**src/rtl/sort_phase_scheduler.sv**
```systemverilog
// Moore sequencer for the odd-even transposition sort array: LOAD, then CMP/SEND/RECV per round, FINAL, DONE.
// Optional early termination on two consecutive clean rounds when SORT_EARLY_EXIT_EN is defined.
module sort_phase_scheduler #(
  parameter int DATA_NUM  = 8,
  parameter int ROUND_NUM = DATA_NUM,
  localparam int CNT_W    = $clog2(ROUND_NUM + 1)
) (
  input  logic             clk,
  input  logic             rst,
  input  logic             start,
  input  logic             swap_any,
  output logic             busy,
  output logic             done,
  output logic [CNT_W-1:0] round_idx,
  output logic             write_enable,
  output logic             odd_cmp_en,
  output logic             even_cmp_en,
  output logic             odd_SL,
  output logic             odd_SR,
  output logic             even_SL,
  output logic             even_SR,
  output logic             odd_RL,
  output logic             odd_RR,
  output logic             even_RL,
  output logic             even_RR
);

  localparam logic [CNT_W-1:0] LAST_ROUND = CNT_W'(ROUND_NUM - 1);

  if (DATA_NUM < 4 || (DATA_NUM % 2) != 0 || ROUND_NUM < 2) begin : g_bad_cfg
    $error("sort_phase_scheduler: DATA_NUM must be even and >= 4, ROUND_NUM >= 2");
  end

  typedef enum logic [2:0] {
    S_IDLE, S_LOAD, S_CMP, S_SEND, S_RECV, S_FINAL, S_DONE
  } state_t;

  state_t           state_reg, state_next;
  logic [CNT_W-1:0] round_reg, round_next;
  logic             early_exit;

`ifdef SORT_EARLY_EXIT_EN
  // cur_clean_reg is the CMP-phase clean flag of the current round; RECV folds in its own sample.
  logic cur_clean_reg;
  logic prev_clean_reg;
  logic round_clean;

  assign round_clean = cur_clean_reg & ~swap_any;
  assign early_exit  = (round_reg != '0) && prev_clean_reg && round_clean;

  always_ff @(posedge clk) begin
    if (!rst) begin
      cur_clean_reg  <= 1'b0;
      prev_clean_reg <= 1'b0;
    end else begin
      case (state_reg)
        S_LOAD:  prev_clean_reg <= 1'b0;
        S_CMP:   cur_clean_reg  <= ~swap_any;
        S_RECV:  prev_clean_reg <= round_clean;
        default: ;
      endcase
    end
  end
`else
  logic unused_swap_any;
  assign unused_swap_any = swap_any;
  assign early_exit      = 1'b0;
`endif

  always_ff @(posedge clk) begin
    if (!rst) begin
      state_reg <= S_IDLE;
      round_reg <= '0;
    end else begin
      state_reg <= state_next;
      round_reg <= round_next;
    end
  end

  always_comb begin
    state_next = state_reg;
    round_next = round_reg;
    case (state_reg)
      S_IDLE: begin
        if (start) begin
          state_next = S_LOAD;
          round_next = '0;
        end
      end
      S_LOAD:  state_next = S_CMP;
      S_CMP:   state_next = S_SEND;
      S_SEND:  state_next = S_RECV;
      S_RECV: begin
        if (early_exit) begin
          state_next = S_DONE;
        end else if (round_reg == LAST_ROUND) begin
          state_next = S_FINAL;
        end else begin
          round_next = round_reg + CNT_W'(1);
          state_next = S_CMP;
        end
      end
      S_FINAL: state_next = S_DONE;
      S_DONE:  state_next = S_IDLE;
      default: state_next = S_IDLE;
    endcase
  end

  // Even rounds exchange across odd->even boundaries, odd rounds across even->odd.
  always_comb begin
    busy         = (state_reg != S_IDLE);
    done         = (state_reg == S_DONE);
    write_enable = (state_reg == S_LOAD);
    odd_cmp_en   = (state_reg == S_CMP) || (state_reg == S_FINAL);
    even_cmp_en  = odd_cmp_en;
    odd_SR       = (state_reg == S_SEND) && !round_reg[0];
    even_SL      = odd_SR;
    even_SR      = (state_reg == S_SEND) && round_reg[0];
    odd_SL       = even_SR;
    odd_RR       = (state_reg == S_RECV) && !round_reg[0];
    even_RL      = odd_RR;
    even_RR      = (state_reg == S_RECV) && round_reg[0];
    odd_RL       = even_RR;
  end

  assign round_idx = round_reg;

endmodule

```
**config.mk**
```make
export PLATFORM = asap7
export DESIGN_NAME = sort_phase_scheduler
export DESIGN_NICKNAME = d
export VERILOG_FILES = /design/src/rtl/sort_phase_scheduler.sv
export SDC_FILE = /design/constraint.sdc
export NUM_CORES = 1
export LEC_CHECK = 0
export CORE_UTILIZATION = 45
export CORNER = BC
export CTS_BUF_LIST = BUFx2_ASAP7_75t_R BUFx4_ASAP7_75t_R BUFx8_ASAP7_75t_R
export CTS_CLUSTER_DIAMETER = 10
export DETAILED_ROUTE_END_ITERATION = 10
export DONT_BUFFER_PORTS = 1
export GPL_TIMING_DRIVEN = 1
export SLEW_MARGIN = 25
export SYNTH_ARGS = -nofsm -noshare
export SYNTH_HDL_FRONTEND = slang
export SYNTH_SLANG_ARGS = --single-unit
```
**constraint.sdc**
```tcl
# times in ps, capacitances in fF
create_clock -name clk -period 292 [get_ports clk]
set_input_delay 58.4 -clock clk [delete_from_list [all_inputs] [get_ports clk]]
set_output_delay 58.4 -clock clk [all_outputs]
set_load 1 [all_outputs]
```
==> results of run 1 <==
[stage by stage]
| step | setup WS [ps] | util, % | total power [mW] | area (µm²) | hold slack (ps) |
|---|---|---|---|---|---|
| 2_1_floorplan | 113 | - | 0.0632 | 7.25 | 54.5 |
| 3_3_place_gp | 107 | 48.8 | 0.0599 | 7.28 | 56.5 |
| 3_5_place_dp | 106 | 48.8 | 0.0601 | 7.28 | 56.8 |
| 4_1_cts | 73.4 | 50.7 | 0.0896 | 7.55 | 28.0 |
| 5_1_grt | 66.7 | 50.7 | 0.0921 | 7.55 | 27.4 |
| 6_report | 74.4 | 50.7 | 0.0894 | 7.55 | 28.0 |
[cell usage after synthesis]
cell type / count
AOI21x1_ASAP7_75t_R: 1
AO32x1_ASAP7_75t_R: 1
INVx2_ASAP7_75t_R: 1
DFFHQNx1_ASAP7_75t_R: 7
NOR2x1_ASAP7_75t_R: 3
NOR3x1_ASAP7_75t_R: 1
OR3x4_ASAP7_75t_R: 3
BUFx2_ASAP7_75t_R: 6
AO21x1_ASAP7_75t_R: 3
OR3x1_ASAP7_75t_R: 2
AND2x2_ASAP7_75t_R: 1
OA211x2_ASAP7_75t_R: 3
INVx1_ASAP7_75t_R: 9
AND3x1_ASAP7_75t_R: 8
BUFx6f_ASAP7_75t_R: 3
NAND2x2_ASAP7_75t_R: 1
AND4x2_ASAP7_75t_R: 1
OA21x2_ASAP7_75t_R: 8
NAND2x1_ASAP7_75t_R: 2
[kinds of logic after synthesis]
group | Yosys count
AND/OR/NAND/NOR | 22
buffers and inverters | 19
AO/OA/AOI/OAI | 16
flip-flops | 7
[final timing paths]
path | endpoint | slack [ps] | cells after the start | startpoint
worst max-delay path | even_SL | 74 | 4 | state_reg[2]
worst max register to register | round_idx[0] | 139 | 5 | state_reg[2]
worst min-delay path | state_reg[2] | 28 | 1 | rst
worst min register to register | state_reg[2] | 57 | 2 | round_idx[3]
[critical path: stages, from the launching register on]
cell and delay (ps):
DFFHQNx1_ASAP7_75t_R 36, BUFx3_ASAP7_75t_R 22, INVx1_ASAP7_75t_R 19, OR3x4_ASAP7_75t_R 39, NOR2x1_ASAP7_75t_R 13
[report_power, final]
part	total (mW)	leakage (nW)	switching (mW)	internal, mW
sequential	0.0428	1.14	0.00415	0.0386
clock	0.0306	0.163	0.0158	0.0148
combinational	0.0160	3.47	0.00807	0.00796
[layout make-up]
cell class / instances / area, µm² / share of cell area (%)
inverters: 10 / 0.452 / 5.98
well taps: 28 / 0.816 / 10.8
repair buffers: 1 / 0.0875 / 1.16
flip-flops and latches: 7 / 2.04 / 27.0
clock buffers: 3 / 0.219 / 2.90
multi-input cells: 38 / 3.88 / 51.4
clock inverters: 1 / 0.0583 / 0.772
[metal layers]
metal  vias up  GRT usage (%)  share of wire [%]
M2         241           9.63                 37
M6           0              0                  0
M5           0           3.72                9.2
M7           -              0                  0
M3          36           8.59                 39
M1         201              -                  -
M4          24           2.53                 13
[layout by cell type (no fill, tap or decap)]
cell and n:
AO21x1_ASAP7_75t_R 3, NAND2x1_ASAP7_75t_R 2, AND2x2_ASAP7_75t_R 1, BUFx2_ASAP7_75t_R 3
OA211x2_ASAP7_75t_R 3, OR3x1_ASAP7_75t_R 2, NOR3x1_ASAP7_75t_R 1, INVx2_ASAP7_75t_R 2
OR3x4_ASAP7_75t_R 3, OA21x2_ASAP7_75t_R 8, AND4x2_ASAP7_75t_R 1, BUFx3_ASAP7_75t_R 1
INVx1_ASAP7_75t_R 9, NAND2x2_ASAP7_75t_R 1, AOI21x1_ASAP7_75t_R 1, AO32x1_ASAP7_75t_R 1
DFFHQNx1_ASAP7_75t_R 7, NOR2x1_ASAP7_75t_R 3, AND3x1_ASAP7_75t_R 8
==> metrics.md, run 1 <==
| Metric | Value |
|---|---|
| Maximum number of pins on one net before global-route repair | 13 |
| Via count | 502 |
| Cts bufs inserted | 3 |
| Fraction of post-synthesis cell area in the top cell type by area | 28.2% |
| Worst IR Drop VDD | 2.22 mV |
| Power density of the placed cells | 11800 nW/µm² |
| Critical path data required time | 234 ps |
| Simple logic cell fraction of the synthesized area | 30.6% |
| Routed wl M3 | 51 µm |
| Placeable core region | 14.9 µm² |
| CTS tree | done |
| Xor/xnor share of the synthesized area | 0% |
| Placer Congestion | 0.464 |
| Full die area | 36.1 µm² |
| Cell count after synthesis | 64 |
| Fmax | 4600 MHz |
| Number of diodes added for antenna fixing | 0 |
| Setup TNS after final layout | 0 ps |
| Max FFs per register | 4 |
| DIE WIDTH | 6.01 µm |
| Max-slew headroom | 82.1% |
| CTS root buffer | BUFx2_ASAP7_75t_R |
| Post-Route WL | 130 µm |
| H-tree Lvls | 1 |
| Register bit count reported by yosys | 7 |
| Compound-gate portion of the synthesized area | 22.9% |
| Wire length of the first global-routing pass | 214 µm |
| Arrival time worst endpoint | 159 ps |
| Drc violations | 0 |
| Status | completed |
| Share of layout cells above drive strength 1 | 38.3% |
| Number of input and output port buffers inserted | 0 |
| Total routing resource utilization after global routing | 4.92% |
| Vert. Die Dim | 6.01 µm |
| Final #Nets | 65 |
| Post-synthesis to final-layout area growth | 4.23% |
| Placed instance count | 84 |
| First-pass iteration count of the detailed router | 2 |
| Largest area contributor in the netlist | DFFHQNx1_ASAP7_75t_R |
| Final period demand of the worst path | 218 ps |
| Worst Path Class, Setup | register to output pin |
| Post-synthesis cell type count | 19 |
| Post-Synthesis Net Count | 68 |
| Sort of element at the end of the critical path | output pin |
| Total of endpoints with negative setup slack in the final report | 0 |
| Site row count | 14 |
| Post CTS Setup Buffer Count | 0 |
| Half-perimeter wire length after detailed placement | 98.8 µm |
| Sinks on the clock net | 7 |
| Number of violations of the max-capacitance limit | 0 |
| Length of routed M4 wiring | 17 µm |
| Post-CTS Resized | 0 |
| Via-per-instance ratio | 5.70 |
| Fin. max-slew vios | 0 |
| Main area contributors after synthesis | DFFHQNx1_ASAP7_75t_R, OA21x2_ASAP7_75t_R, AND3x1_ASAP7_75t_R |
| Avg Inst Size Synth | 0.113 µm² |
| Post-synthesis instance area | 7.25 µm² |
| Total congestion overflow after global routing | 0 |
| Synthesized-area fraction occupied by adder cells | 0% |
| Worst Skew | 1.80 ps |
| Post-detailed-route wirelength per cell | 1.48 µm |
| Part of the cycle the worst path needs | 74.5% |
| Lkg Pwr | 4.78 nW |
| Clock latency reported for the late side of the worst-skew pair | 28 ps |
| DRC violation total after the first TritonRoute iteration | 17 |
| Clock-pin slew reported for the worst setup and hold paths after clock tree synthesis | 13 ps |
| Number of global-route vias before repair | 504 |
| Slew @ Worst Pin | 57.4 ps |
| Number of placed I/O pins | 21 |
| Hold buffer count at cts | 0 |
| Number of buffers on the longest clock path | 2 |
| Hold violation total from the final report | 0 |
| Number of nets still failing antenna checks after routing | 0 |
| Sort of element at the start of the critical path | register |
| Warning count from the yosys run | 1 |
| Share of the yosys chip area belonging to registers | 28.2% |
| Initial cell density of the core | 48.6% |
| WL M2 | 48 µm |
| Combinational family with the most area after synthesis | simple AND/OR/NAND/NOR gates |
| RSZ-0062 raised after global routing | false |
| Class of the tightest hold or removal check | primary input to register |
| Critical path fanouts, max | 12 |
| Final Non-Filler Cells | 88 |
| Final-layout fill cell count | 98 |
No activity file was read; power rests on OpenSTA's default activity.
==> run 2: changes to the inputs <==
==> constraint.sdc (replaced) <==
# times in ps, capacitances in fF
create_clock -name clk -period 210 [get_ports clk]
set_input_delay 42 -clock clk [delete_from_list [all_inputs] [get_ports clk]]
set_output_delay 42 -clock clk [all_outputs]
set_load 1 [all_outputs]
==> run 2 against run 1 <==
Effect of this change: final area rose by 0.19%; hold slack worse by 15 ps; setup slack worse by 59 ps; non-clock buffer count is the same; global-route usage is 0.079 points lower; clock skew down 0.21 ps; die area stayed put; utilization rose by 0.098 points; cell count is the same; flip-flop and latch count is the same.
==> metrics.md, run 2 (synthesized netlist as in run 1, its figures left out) <==
| Metric | Value |
|---|---|
| Initial cell density of the core | 48.6% (unchanged) |
| Final-layout fill cell count | 97 (-1.0%) |
| Wire length of the first global-routing pass | 206 µm (-3.7%) |
| Post-synthesis to final-layout area growth | 4.43% |
| Total routing resource utilization after global routing | 4.84% (-0.079 points) |
| H-tree Lvls | 1 (unchanged) |
| Half-perimeter wire length after detailed placement | 97.9 µm (-0.91%) |
| M3 capacity usage during global routing | 8.14% (-0.46 points) |
| Final #Nets | 65 (unchanged) |
| Vert. Die Dim | 6.01 µm (unchanged) |
| Setup TNS after final layout | 0 ps (unchanged) |
| RSZ-0062 raised after global routing | false |
| Part of the cycle the worst path needs | 92.6% |
| Placeable core region | 14.9 µm² (unchanged) |
| Number of nets still failing antenna checks after routing | 0 (unchanged) |
| Cell breakdown of the critical path | NAND2x2, OR3x4, INVx1 |
| Hold buffer count at cts | 0 (unchanged) |
| Leading cell type in the layout, fill and taps excluded | INVx1_ASAP7_75t_R |
| Worst Hold Margin | 13.2 ps (-14.8 ps) |
| Worst IR Drop VDD | 2.66 mV (+20%) |
| Switching power as a share of total power | 28.9% (-2.5 points) |
| Post-CTS Resized | 0 (unchanged) |
| Biggest cell delay along the critical path | 60 ps (+21 ps) |
| Total of endpoints with negative setup slack in the final report | 0 (unchanged) |
| Sort of element at the start of the critical path | register |
| Max-slew headroom | 81.9% (-0.13 points) |
| Hold violation total from the final report | 0 (unchanged) |
| Via-per-instance ratio | 6.06 (+6.2%) |
| Worst Skew | 1.59 ps (-0.210 ps) |
| Clock-pin slew reported for the worst setup and hold paths after clock tree synthesis | 12 ps (about the same) |
| Switching power total | 0.0366 mW (+30%) |
| Number of buffers on the longest clock path | 2 (unchanged) |
| Total Power Consumption | 0.127 mW (+41%) |
| DIE WIDTH | 6.01 µm (unchanged) |
| Number of input and output port buffers inserted | 0 (unchanged) |
| Global-route M4 utilization | 3.50% (+0.97 points) |
| WL M2 | 46 µm (-4.2%) |
| Lkg Pwr | 4.79 nW (+0.23%) |
| Full die area | 36.1 µm² (unchanged) |
| Post CTS Setup Buffer Count | 0 (unchanged) |
| P_int | 0.0900 mW (+47%) |
| Arrival time worst endpoint | 152 ps (-7 ps) |
| CTS root buffer | BUFx2_ASAP7_75t_R |
| Fraction of power consumed by combinational cells | 17.6% (-0.3 points) |
| Critical-path top delay cell | DFFHQNx1_ASAP7_75t_R |
| Via count | 533 (+6.2%) |
| Clock latency reported for the late side of the worst-skew pair | 28 ps (about the same) |
| Max FFs per register | 4 (unchanged) |
| Critical path fanouts, max | 9 (-3) |
| Drc violations | 0 (unchanged) |
| Min setup slack post-route | 15.5 ps (-58.9 ps) |
| Reg2reg path depth | 4 (-1) |
| Cts bufs inserted | 3 (unchanged) |
| Placer Congestion | 0.468 (+0.99%) |
| Worst Path Class, Setup | register to output pin |
| Number of diodes added for antenna fixing | 0 (unchanged) |
| Routed wl M3 | 53 µm (+3.9%) |
| First-pass iteration count of the detailed router | 1 (-1) |
| WHS Path Cells | 1 (unchanged) |
| Grt M2 use | 9.25% (-0.38 points) |
| Sinks on the clock net | 7 (unchanged) |
| Register share of total power | 47.1% (-0.8 points) |
| DRC violation total after the first TritonRoute iteration | 0 (-17) |
| Power density of the placed cells | 16700 nW/µm² (+41%) |
| Length of routed M4 wiring | 18 µm (+5.9%) |
| Sort of element at the end of the critical path | output pin |
| Class of the tightest hold or removal check | primary input to register |
| Post-detailed-route wirelength per cell | 1.47 µm (-0.77%) |
| Number of violations of the max-capacitance limit | 0 (unchanged) |
| Site row count | 14 (unchanged) |
| Part of the power in the clock network | 35.3% (+1.1 points) |
| Slew @ Worst Pin | 57.8 ps (+0.414 ps) |
| Total congestion overflow after global routing | 0 (unchanged) |
| Final period demand of the worst path | 194 ps |
| Post-placement setup slack | 46.9 ps (-59.4 ps) |
| Status | completed |
| Post-Route WL | 129 µm (-0.77%) |
| CTS tree | done |
| Critical path data required time | 168 ps (-66 ps) |
| Number of global-route vias before repair | 472 (-6.3%) |
| Number of placed I/O pins | 21 (unchanged) |
| Share of layout cells above drive strength 1 | 38.3% (unchanged) |
| Most used cells in the layout excluding fill and tap cells | INVx1_ASAP7_75t_R, AND3x1_ASAP7_75t_R, OA21x2_ASAP7_75t_R |
| Fmax | 5140 MHz |
| Fin. max-slew vios | 0 (unchanged) |
| Maximum number of pins on one net before global-route repair | 12 (-1) |
| Gr busiest metal | M2 |
==> run 2: cell count changes in the layout (fill, tap and decap cells not counted) <==
cell,change
INVx2_ASAP7_75t_R,-1
BUFx2_ASAP7_75t_R,+1
==> run 2: path summary, 6_finish.rpt <==
kind,start,endpoint,slack [ps]
worst max-delay path,state_reg[0],odd_RL,16
worst min-delay path,rst,round_idx[2],13
worst max register to register,state_reg[0],round_idx[0],60
worst min register to register,round_idx[3],state_reg[2],57
==> run 2: cell type report <==
type,instances,area [µm²],share of cell area (%)
timing repair buffer,1,0.0875,1.16
sequential,7,2.04,27.0
clock buffer,4,0.292,3.85
inverter,10,0.452,5.97
tap,28,0.816,10.8
multi-input combinational,38,3.88,51.3
==> run 2: metrics by stage <==
stage	std cells	cell area [µm²]	util (%)
floorplan	64	7.25	-
global placement	84	7.28	48.8
detailed placement	84	7.28	48.8
CTS	88	7.57	50.8
global route	88	7.57	50.8
finish	88	7.57	50.8
==> run 2: metal layers <==
metal  share of wire (%)  vias to the layer above
M7                     0                        -
M6                     0                        0
M5                   8.5                        0
M4                    14                       21
M3                    41                       36
M2                    36                      275
M1                     -                      201
==> run 2: power by group through the flow <==
stage               logic [mW]  registers [mW]  clock network (mW)
finish                  0.0223          0.0596              0.0446
global route            0.0233          0.0600              0.0472
CTS                     0.0224          0.0597              0.0447
detailed placement      0.0223          0.0611                   0
global placement        0.0222          0.0610                   0
floorplan               0.0314          0.0564                   0
==> run 2: worst max-delay path, delay by kind of cell, from the launching register on <==
kind                   cells  cell delay [ps]
DFF                        1               60
buffers and inverters      1               11
and+or+nand+nor            2               53
